### config.mk
export PLATFORM = asap7
export DESIGN_NAME = audio_mixer_tdm
export DESIGN_NICKNAME = d
export VERILOG_FILES = /design/src/rtl/audio_mixer_tdm.sv
export SDC_FILE = /design/constraint.sdc
export NUM_CORES = 1
export LEC_CHECK = 0
export BUFFER_PORTS_ARGS = -buffer_cell BUFx2_ASAP7_75t_R
export CAP_MARGIN = 20
export CORE_AREA = 1 1 23.8 18.3
export CORNER = WC
export CTS_CLUSTER_DIAMETER = 10
export CTS_CLUSTER_SIZE = 24
export DETAILED_ROUTE_END_ITERATION = 8
export DIE_AREA = 0 0 24.8 19.3
export GPL_TIMING_DRIVEN = 0
export PLACE_DENSITY = 0.77
export REMOVE_ABC_BUFFERS = 1
export SLEW_MARGIN = 40
export SYNTH_ARGS = -nofsm -noshare
export SYNTH_HDL_FRONTEND = slang
export SYNTH_SLANG_ARGS = --single-unit
export TNS_END_PERCENT = 1
### constraint.sdc
# times in ps, capacitances in fF
create_clock -name clk_sys -period 1370 [get_ports clk_sys]
set_clock_uncertainty 10 [all_clocks]
set_input_delay 68.5 -clock clk_sys [delete_from_list [all_inputs] [get_ports clk_sys]]
set_output_delay 68.5 -clock clk_sys [all_outputs]
set_load 10 [all_outputs]
### src/rtl/audio_mixer_tdm.sv
// audio_mixer_tdm: time-multiplexed stereo mixer.
// A sample strobe snapshots every channel. One shared multiply-accumulate
// then processes one channel per clock into the left/right accumulators,
// and a final cycle rescales, saturates and registers the stereo pair.
//
// Handshake: ce_sample is a one-cycle request that is accepted only while
// busy is low (a strobe seen while busy is dropped and sets the sticky
// overrun flag). out_valid is a one-cycle pulse, not held, and the
// consumer has no way to stall it. audio_l/audio_r and clip_l/clip_r are
// valid in that cycle, and they hold their values until the next pulse.
module audio_mixer_tdm #(
  parameter int NCH    = 4,
  parameter int IN_W   = 16,
  parameter int OUT_W  = 16,
  parameter int GAIN_W = 5
) (
  input  logic                     clk_sys,
  input  logic                     reset_n,
  input  logic                     ce_sample,
  input  logic [NCH*IN_W-1:0]      ch_data,
  input  logic [NCH*GAIN_W-1:0]    ch_gain,
  input  logic [NCH*2-1:0]         ch_route,
  input  logic                     master_mute,
  input  logic                     clear_overrun,
  output logic signed [OUT_W-1:0]  audio_l,
  output logic signed [OUT_W-1:0]  audio_r,
  output logic                     out_valid,
  output logic                     busy,
  output logic                     overrun,
  output logic                     clip_l,
  output logic                     clip_r
);

  localparam int CW     = (NCH > 1) ? $clog2(NCH) : 1;
  localparam int PROD_W = IN_W + GAIN_W + 1;
  // Wide enough that summing NCH full-scale products never wraps.
  localparam int ACC_W  = IN_W + GAIN_W + $clog2(NCH) + 1;
  // Accumulator width plus headroom for the output up-shift.
  localparam int SC_W   = ACC_W + OUT_W - IN_W;
  localparam logic [CW-1:0] LAST_IDX = CW'(NCH - 1);
  localparam logic signed [SC_W-1:0] SAT_MAX =
    {{(SC_W-OUT_W+1){1'b0}}, {(OUT_W-1){1'b1}}};
  localparam logic signed [SC_W-1:0] SAT_MIN = ~SAT_MAX;

  typedef enum logic [1:0] {
    ST_IDLE = 2'd0,
    ST_ACC  = 2'd1,
    ST_SAT  = 2'd2
  } state_t;

  state_t state_q, state_d;

  logic signed [IN_W-1:0]   snap_data  [NCH];
  logic        [GAIN_W-1:0] snap_gain  [NCH];
  logic        [1:0]        snap_route [NCH];

  logic        [CW-1:0]     ch_idx;
  logic signed [ACC_W-1:0]  acc_l, acc_r;

  logic signed [IN_W-1:0]   cur_data;
  logic        [GAIN_W-1:0] cur_gain;
  logic        [1:0]        cur_route;
  logic signed [PROD_W-1:0] prod;
  logic signed [ACC_W-1:0]  prod_ext;
  logic        [OUT_W:0]    sat_l, sat_r;

  // Rescale an accumulator to output units and clamp it; MSB of the result is the clip flag.
  function automatic logic [OUT_W:0] saturate(input logic signed [ACC_W-1:0] acc);
    logic signed [SC_W-1:0] sc;
    sc = SC_W'(acc);
    sc = sc >>> (GAIN_W - 1);
    sc = sc <<< (OUT_W - IN_W);
    if (sc > SAT_MAX) begin
      return {1'b1, SAT_MAX[OUT_W-1:0]};
    end else if (sc < SAT_MIN) begin
      return {1'b1, SAT_MIN[OUT_W-1:0]};
    end else begin
      return {1'b0, sc[OUT_W-1:0]};
    end
  endfunction

  // Select the current channel and form its gain product and saturated sums.
  always_comb begin
    cur_data  = snap_data[ch_idx];
    cur_gain  = snap_gain[ch_idx];
    cur_route = snap_route[ch_idx];
    // Gain is unsigned, so a zero sign bit is prepended before the signed multiply.
    prod      = PROD_W'(cur_data) * PROD_W'($signed({1'b0, cur_gain}));
    prod_ext  = ACC_W'(prod);
    sat_l     = saturate(acc_l);
    sat_r     = saturate(acc_r);
  end

  // Next-state logic: idle until a strobe, one ACC cycle per channel, then one SAT cycle.
  always_comb begin
    state_d = state_q;
    case (state_q)
      ST_IDLE: if (ce_sample) state_d = ST_ACC;
      ST_ACC:  if (ch_idx == LAST_IDX) state_d = ST_SAT;
      ST_SAT:  state_d = ST_IDLE;
      default: state_d = ST_IDLE;
    endcase
  end

  // State register.
  always_ff @(posedge clk_sys or negedge reset_n) begin
    if (!reset_n) state_q <= ST_IDLE;
    else          state_q <= state_d;
  end

  assign busy = (state_q != ST_IDLE);

  // Datapath: snapshot, accumulate, saturate/register outputs, sticky overrun.
  always_ff @(posedge clk_sys or negedge reset_n) begin
    if (!reset_n) begin
      for (int i = 0; i < NCH; i++) begin
        snap_data[i]  <= '0;
        snap_gain[i]  <= '0;
        snap_route[i] <= '0;
      end
      ch_idx    <= '0;
      acc_l     <= '0;
      acc_r     <= '0;
      audio_l   <= '0;
      audio_r   <= '0;
      clip_l    <= 1'b0;
      clip_r    <= 1'b0;
      out_valid <= 1'b0;
      overrun   <= 1'b0;
    end else begin
      out_valid <= 1'b0;
      // A dropped strobe takes priority over a clear arriving in the same cycle.
      if (ce_sample && (state_q != ST_IDLE)) overrun <= 1'b1;
      else if (clear_overrun)                overrun <= 1'b0;

      case (state_q)
        ST_IDLE: begin
          if (ce_sample) begin
            for (int i = 0; i < NCH; i++) begin
              snap_data[i]  <= ch_data[i*IN_W +: IN_W];
              snap_gain[i]  <= ch_gain[i*GAIN_W +: GAIN_W];
              snap_route[i] <= ch_route[i*2 +: 2];
            end
            acc_l  <= '0;
            acc_r  <= '0;
            ch_idx <= '0;
          end
        end
        ST_ACC: begin
          if (cur_route[0]) acc_l <= acc_l + prod_ext;
          if (cur_route[1]) acc_r <= acc_r + prod_ext;
          ch_idx <= ch_idx + 1'b1;
        end
        ST_SAT: begin
          out_valid <= 1'b1;
          if (master_mute) begin
            audio_l <= '0;
            audio_r <= '0;
            clip_l  <= 1'b0;
            clip_r  <= 1'b0;
          end else begin
            audio_l <= sat_l[OUT_W-1:0];
            audio_r <= sat_r[OUT_W-1:0];
            clip_l  <= sat_l[OUT_W];
            clip_r  <= sat_r[OUT_W];
          end
        end
        default: ;
      endcase
    end
  end

endmodule

==> results of run 1 <==
[path summary, 6_finish.rpt]
path	startpoint	to	cells after the start	slack (ps)
worst max-delay path	ch_idx[1]	acc_r[21]	33	-148
worst min-delay path	master_mute	clip_l	4	7
worst max register to register	ch_idx[1]	acc_r[21]	33	-148
worst min register to register	clip_l	clip_l	1	72
max in group asynchronous	reset_n	snap_data[34]	5	1213
min in group asynchronous	reset_n	snap_data[58]	4	18
[repair_timing]
action                                 CTS  global route
gates cloned                             3             1
setup buffers                           69            19
setup endpoints to repair               36            29
endpoints found under the hold margin  128             0
pin swaps                               62            35
resized for setup                       57            11
hold buffers                           192             0
[layer usage]
metal  GRT usage  vias to the layer above
M1             -                     6232
M2         0.270                     9203
M3         0.269                     1070
M4        0.0280                      122
M5        0.0241                        0
M6             0                        0
M7             0                        -
[through the flow]
stage / cells / util
floorplan: 1672 / -
global placement: 1931 / 0.583
detailed placement: 2029 / 0.610
CTS: 2323 / 0.685
global route: 2342 / 0.690
finish: 2342 / 0.690
[logic make-up after synthesis]
group,Yosys count,share of synthesized area
and+or+nand+nor,475,0.200
AOI/OAI and AO/OA,458,0.249
buffers and inverters,275,0.0729
DFF,180,0.322
xor gates and xnor gates,109,0.0827
adders and majority gates,88,0.0731
other,1,0.000206
[synth_stat cells, types with 2 or more instances]
library cell	instances	area, um2
AO21x1	197	17.2
INVx1	181	7.92
DFFASRHQNx1	180	68.2
NOR2x1	124	10.8
AND2x2	91	7.96
NAND2x1	91	7.96
BUFx2	86	6.27
XNOR2x2	82	13.2
FAx1	54	11.0
AND3x1	53	4.64
OR2x2	52	4.55
OAI21x1	47	5.48
AOI21x1	43	5.02
OA21x2	39	3.98
MAJx2	34	4.46
OR3x1	33	2.89
OA211x2	27	3.15
XOR2x2	24	3.85
AO211x2	19	4.43
AO22x1	16	2.10
OAI22x1	16	2.33
AO32x1	11	1.28
OR4x1	11	1.12
AND4x1	10	1.02
AO221x1	9	1.31
AOI211x1	9	1.57
OA31x2	9	1.97
AO31x2	6	1.40
BUFx6f	3	0.437
NOR3x1	3	0.481
OA222x2	3	0.525
OA22x2	3	0.437
XNOR2x1	3	0.525
AOI22x1	2	0.292
BUFx12f	2	0.525
OR4x2	2	0.233
OR5x1	2	0.233
[registers in the layout (all words and copies together), names as in the netlist]
name,count
acc_l,24
acc_r,24
audio_l,16
audio_r,16
ch_idx,2
clip_l,1
clip_r,1
out_valid,1
overrun,1
snap_data,64
snap_gain,20
snap_route,8
state_q,2
[layout make-up]
type / instances / share of cell area
repair buffers: 512 / 0.159
well taps: 126 / 0.0138
clock inverters: 7 / 0.00273
clock buffers: 24 / 0.0245
flip-flops and latches: 180 / 0.256
multi-input cells: 1131 / 0.484
tie cells: 180 / 0.0295
inverters: 182 / 0.0305
[critical path, delay by kind of cell, from the launching register on]
| family | cells | cell delay, ps |
|---|---|---|
| AOI/OAI and AO/OA | 7 | 300 |
| xor gates and xnor gates | 2 | 70 |
| adders and majority gates | 7 | 452 |
| buffers and inverters | 13 | 388 |
| DFF | 1 | 115 |
| and+or+nand+nor | 4 | 133 |
[placed cells by master, fill, tap and decap left out, types with 9 or more instances in the layout]
master | Yosys | layout
OR4x1 | 11 | 11
OAI22x1 | 16 | 16
NOR2x1 | 124 | 123
AND4x1 | 10 | 9
AND2x2 | 91 | 86
TIEHIx1 | 1 | 180
AO21x2 | 0 | 9
AO21x1 | 197 | 189
INVx1 | 181 | 179
AO22x1 | 16 | 15
AO32x1 | 11 | 11
XOR2x2 | 24 | 24
OR2x2 | 52 | 50
BUFx3 | 1 | 80
AO221x1 | 9 | 9
DFFASRHQNx1 | 180 | 180
AOI211x1 | 9 | 9
AND3x1 | 53 | 53
BUFx6f | 3 | 16
XNOR2x2 | 82 | 82
NAND2x1 | 91 | 85
OA31x2 | 9 | 9
AOI21x1 | 43 | 43
OAI21x1 | 47 | 47
FAx1 | 54 | 54
OR3x1 | 33 | 33
OA21x2 | 39 | 39
AO211x2 | 19 | 19
OA211x2 | 27 | 27
MAJx2 | 34 | 34
BUFx2 | 86 | 400
BUFx16f | 0 | 19
==> flow_metrics.tcl, run 1 <==
set metrics [dict create \
    status "complete, but fails checks" \
    violations "negative setup slack" \
    first_pass_iters 4 \
    cts_buffers 17 \
    io-pin-count 134 \
    synth_cell_type_count 46 \
    fin_tns_setup_ps -2520 \
    wl_um 4730 \
    dr_wl_m3_um 2510 \
    synthesis.area_um2 212 \
    cts_buffer_depth 2 \
    syn_inst 1586 \
    maxSlewViolCount 0 \
    min_path_type "primary input to register" \
    routed.top_layer "M5" \
    gp_congestion 0.568 \
    rsz0062_at_grt "true" \
    num_vias 16600 \
    worst_ep_arrival_time_ps 1590 \
    avgSynthCellArea_um2 0.134 \
    grt_overflow 0 \
    post-dp-hpwl_um 3330 \
    hold_viol 0 \
    min_period_over_period 1.11 \
    layout.nets 2355 \
    dp_slack_ps -395 \
    drv_cap 0 \
    cts_tree "done" \
    fin_ws_ps -148 \
    multi_input_area_um2 129 \
    async_reset_ff_frac 1.00 \
    grt_usage 0.122 \
    ant_nets 0 \
    grt_max_degree 46 \
    worstMarginPinSlew_ps 173 \
    chipHeight_um 19.3 \
    worst-path-max-fanout 5 \
    ys.flop_type "DFFASRHQNx1" \
    start_util 0.548 \
    final.min_clock_period_ps 1518 \
    die_x_um 24.8 \
    ys_seq_elements 180 \
    clkSinkCount 180 \
    wl_m2_um 1630 \
    place_area_um2 236 \
    clkTransAtPathRegs_ps 21 \
    viasPerCell 7.10 \
    drc 0 \
    grt_pass1_vias 15900 \
    setup.worst_path.class "register to register" \
    slew-limit-headroom 0.458 \
    cp_common_cell "FAx1" \
    ys_warn_count 1 \
    root_buffer "BUFx8" \
    start_kind "register" \
    dieArea_um2 479 \
    grt_pass1_wl_um 7630 \
    routedWlPerCell_um 2.02 \
    required_ps 1441 \
    num-fill-cells 1756 \
    cpMaxStageDelayCell "DFFASRHQNx1" \
    fin_area_um2 267 \
    drive_above_1_share 0.433 \
    core_um2 387 \
    clkLatencyLatePin_ps 126 \
    htree_levels 4 \
    num_rows 63 \
    num_antenna_cells 0 \
    crit_path_end_kind "register" \
    max_stage_delay_ps 115 \
    drt-initial-drc-count 402 \
    holdWs_ps 7.01 \
    numPortBuffers 133 \
    final-setup-viol-count 26 \
    route.m4.wl_um 482 \
    max_freq_ghz 0.659 \
    syn2layout_area_growth_pct 25.9 \
    seq_area_frac_synth 0.322 \
    seqCellArea_um2 68.2 \
]
Power of run 1 is left out: the tool's default activity adds up to more than one toggle a clock period on the data nets, which glitch-free logic cannot reach.
==> run 2: changes to the inputs <==
- CTS_BUF_LIST: unset -> BUFx4_ASAP7_75t_R BUFx8_ASAP7_75t_R BUFx16f_ASAP7_75t_R
- SKIP_LAST_GASP: unset -> 1
==> flow_metrics.tcl, run 2 (same netlist as run 1, synthesis figures left out) <==
set metrics [dict create \
    status "complete, but fails checks" \
    violations "negative setup slack" \
    layout.nets 2337 \
    route.m4.wl_um 475 \
    drc 0 \
    fin_ws_ps -154 \
    worst_ep_arrival_time_ps 1590 \
    root_buffer "BUFx8" \
    final.min_clock_period_ps 1524 \
    fin_cells 2324 \
    grt_overflow 0 \
    largest_reg_flops 64 \
    max_stage_delay_ps 112 \
    grt_max_degree 46 \
    clkTransAtPathRegs_ps 21 \
    routedWlPerCell_um 2.03 \
    wl_m2_um 1620 \
    cts_buffer_depth 2 \
    cpMaxStageDelayCell "FAx1" \
    start_kind "register" \
    dp.cells 2029 \
    core_um2 387 \
    drive_above_1_share 0.426 \
    io-pin-count 134 \
    setup.worst_path.class "register to register" \
    cts_tree "done" \
    htree_levels 4 \
    max_freq_ghz 0.656 \
    wl_um 4710 \
    routed.top_layer "M5" \
    reg2reg_depth 29 \
    rsz0062_at_grt "true" \
    num_antenna_cells 0 \
    gp_congestion 0.568 \
    num_vias 16600 \
    start_util 0.548 \
    clkSinkCount 180 \
    drv_cap 0 \
    cp_common_cell "FAx1" \
    crit_path_end_kind "register" \
    min_path_type "primary input to register" \
    grt_usage 0.121 \
    first_pass_iters 4 \
    cts_buffers 17 \
    chipHeight_um 19.3 \
    numPortBuffers 133 \
    drt-initial-drc-count 419 \
    viasPerCell 7.14 \
    post-dp-hpwl_um 3330 \
    grt_pass1_vias 15800 \
    final_common_cell "BUFx2" \
    maxSlewViolCount 0 \
    clkLatencyLatePin_ps 124 \
    largest-register "snap_data" \
    syn2layout_area_growth_pct 24.7 \
    reg_top3 "snap_data x64, acc_l x24, acc_r x24" \
    final_cell_mix "BUFx2, AO21x1, INVx1, DFFASRHQNx1, TIEHIx1" \
    ant_nets 0 \
    worstMarginPinSlew_ps 174 \
    required_ps 1437 \
    hold_viol 0 \
    dr_wl_m3_um 2490 \
    grt_pass1_wl_um 7590 \
    min_period_over_period 1.11 \
    hold_depth 4 \
    final-setup-viol-count 26 \
    num_rows 63 \
    worst-path-max-fanout 12 \
    die_x_um 24.8 \
    dieArea_um2 479 \
    slew-limit-headroom 0.456 \
]
run 2: changes by cell type in the layout (fill, tap and decap cells not counted), sizes merged:
cell,change
BUF,-22
INV,+4
run 2: final cells by class:
class                           instances  area, um2
Multi-Input combinational cell       1131        129
Tap cell                              126       3.67
Clock buffer                           20       5.76
Fill cell                            1786        123
Sequential cell                       180       68.2
Timing Repair Buffer                  494       40.6
Tie cell                              180       7.87
Clock inverter                         11      0.962
Inverter                              182       8.12
run 2: metrics by stage:
step                utilization  setup TNS (ps)  worst slack [ps]  hold WS, ps  instance area [um2]
floorplan                     -          -16038              -481         30.3                  212
global placement          0.583          -52349              -791         72.2                  226
detailed placement        0.610           -9643              -395         68.6                  236
CTS                       0.680           -2570              -143         2.51                  263
global route              0.683           -3996              -194         3.89                  264
finish                    0.683           -2831              -154         7.44                  264
run 2: worst max-delay path, delay by kind of cell, from the launching register on:
kind | cells | cell delay [ps]
AOI/OAI and AO/OA | 10 | 401
xor gates and xnor gates | 4 | 203
adders and majority gates | 5 | 340
buffers and inverters | 7 | 270
DFF | 1 | 104
and+or+nand+nor | 3 | 130
run 2: metal layers:
| metal | vias up | track usage |
|---|---|---|
| M6 | 0 | 0 |
| M1 | 6196 | - |
| M3 | 1081 | 0.266 |
| M2 | 9197 | 0.271 |
| M5 | 0 | 0.0244 |
| M7 | - | 0 |
| M4 | 122 | 0.0273 |
run 2: final timing paths:
check | startpoint | to | slack, ps
max | ch_idx[0] | acc_r[22] | -154
max reg2reg | ch_idx[0] | acc_r[22] | -154
min | master_mute | clip_l | 7
max in group asynchronous | reset_n | snap_data[2] | 1202
min in group asynchronous | reset_n | snap_data[58] | 21
min reg2reg | clip_l | clip_l | 72
run 2: what timing repair did:
item | 4_1_cts | 5_1_grt
setup buffers | 58 | 12
gates resized for setup | 42 | 5
hold buffers | 192 | 0
pin swaps | 44 | 27
endpoints found under the hold margin | 128 | 0
gates cloned | 3 | 1
endpoints found under the setup margin | 36 | 30
Power of run 2 is left out for the same reason.
==> run 3: changes to the inputs <==
- CORE_AREA: 1 1 23.8 18.3 -> 1 1 20.8 21
- DIE_AREA: 0 0 24.8 19.3 -> 0 0 21.8 22
- PLACE_DENSITY: 0.77 -> 0.76
==> flow_metrics.tcl, run 3 (same netlist as run 1, synthesis figures left out) <==
set metrics [dict create \
    root_buffer "BUFx4" \
    cts_buffers 17 \
    drv_cap 0 \
    worstMarginPinSlew_ps 176 \
    numPortBuffers 133 \
    max_freq_ghz 0.615 \
    grt_max_degree 47 \
    reg_top3 "snap_data x64, acc_l x24, acc_r x24" \
    cpMaxStageDelayCell "FAx1" \
    start_util 0.544 \
    r2r_slack_ps -256 \
    drc 0 \
    grt_pass1_wl_um 8860 \
    routedWlPerCell_um 2.20 \
    startpoint "ch_idx[0]" \
    min_path_type "primary input to register" \
    htree_levels 4 \
    cp_common_cell "BUFx12f" \
    num_rows 73 \
    violations "negative setup slack" \
    first_pass_iters 5 \
    final_cell_mix "BUFx2, AO21x1, INVx1, DFFASRHQNx1, TIEHIx1" \
    clkTransAtPathRegs_ps 27 \
    final_common_cell "BUFx2" \
    min_period_over_period 1.19 \
    core_um2 390 \
    grt_overflow 0 \
    required_ps 1490 \
    worst_ep_arrival_time_ps 1746 \
    hold_viol 0 \
    drt-initial-drc-count 514 \
    layout.nets 2518 \
    start_kind "register" \
    drive_above_1_share 0.470 \
    setup.worst_path.class "register to register" \
    final.min_clock_period_ps 1626 \
    largest_reg_flops 64 \
    crit_path_end "acc_l[18]" \
    syn2layout_area_growth_pct 32.1 \
    r2r_start "ch_idx[0]" \
    num-fill-cells 1531 \
    chipHeight_um 22 \
    crit_path_end_kind "register" \
    post-dp-hpwl_um 3280 \
    r2r_end "acc_l[18]" \
    clkSinkCount 180 \
    clkLatencyLatePin_ps 177 \
    slew-limit-headroom 0.451 \
    io-pin-count 134 \
    grt_pass1_vias 17300 \
    dieArea_um2 480 \
    wl_um 5570 \
    die_x_um 21.8 \
    dr_wl_m3_um 2900 \
    num_antenna_cells 0 \
    num_vias 18400 \
    gp_congestion 0.572 \
    cts_buffer_depth 2 \
    viasPerCell 7.28 \
    status "complete, but fails checks" \
    fin_ws_ps -256 \
    largest-register "snap_data" \
    fin_tns_setup_ps -5708 \
    wl_m2_um 1720 \
    grt_usage 0.142 \
    maxSlewViolCount 0 \
    worst-path-max-fanout 8 \
    rsz0062_at_grt "true" \
    max_stage_delay_ps 114 \
    route.m4.wl_um 743 \
    cts_tree "done" \
    final-setup-viol-count 31 \
    ant_nets 0 \
    reg2reg_depth 32 \
]
## run 3: through the flow
stage / instances / hold WS [ps] / utilization / area [um2] / setup WS, ps
finish: 2526 / 16.6 / 0.719 / 280 / -256
global route: 2526 / 9.61 / 0.719 / 280 / -297
CTS: 2515 / 0.0213 / 0.716 / 279 / -215
detailed placement: 2045 / 65.7 / 0.607 / 237 / -547
global placement: 1951 / 72.4 / 0.581 / 226 / -803
floorplan: 1672 / 30.3 / - / 212 / -481
## run 3: final cells by class
class | count | area (um2) | share of cell area
timing repair buffer | 675 | 54.6 | 0.195
multi-input combinational | 1131 | 129 | 0.461
tie | 180 | 7.87 | 0.0281
clock inverter | 13 | 2.43 | 0.00870
clock buffer | 19 | 5.51 | 0.0197
inverter | 182 | 8.09 | 0.0289
sequential | 180 | 68.2 | 0.244
tap | 146 | 4.26 | 0.0152
## run 3: critical path: cells and delay by family (launching register included)
kind	cells	cell delay (ps)
adders and majority gates	4	332
xor gates and xnor gates	2	115
and+or+nand+nor	8	384
DFF	1	101
AOI/OAI and AO/OA	6	288
buffers and inverters	12	338
## run 3: repair_timing
action,CTS,global route
setup buffers,53,5
pin swaps,34,14
endpoints found under the setup margin,40,32
hold buffers,384,4
endpoints found under the hold margin,213,6
gates cloned,3,0
gates resized for setup,43,3
## run 3: layer usage
metal | vias to the layer above | part of all wire | GRT usage
M7 | - | 0 | 0
M6 | 0 | 0 | 0
M5 | 0 | 0.037 | 0.0394
M4 | 200 | 0.13 | 0.0380
M3 | 1774 | 0.52 | 0.310
M2 | 9848 | 0.31 | 0.304
M1 | 6562 | - | -
## run 3: worst min path at each step
stage / slack [ps] / to / from / cells after the start
2_1_floorplan: 30 / acc_l[0] / reset_n / 0
3_3_place_gp: 72 / audio_r[15] / audio_r[15] / 1
3_5_place_dp: 66 / audio_l[14] / reset_n / 1
4_1_cts: 0.02 / audio_r[15] / master_mute / 6
5_1_grt: 10 / snap_route[4] / ch_route[2] / 6
6_report: 17 / snap_route[4] / ch_route[2] / 6
Power of run 3 is left out for the same reason.
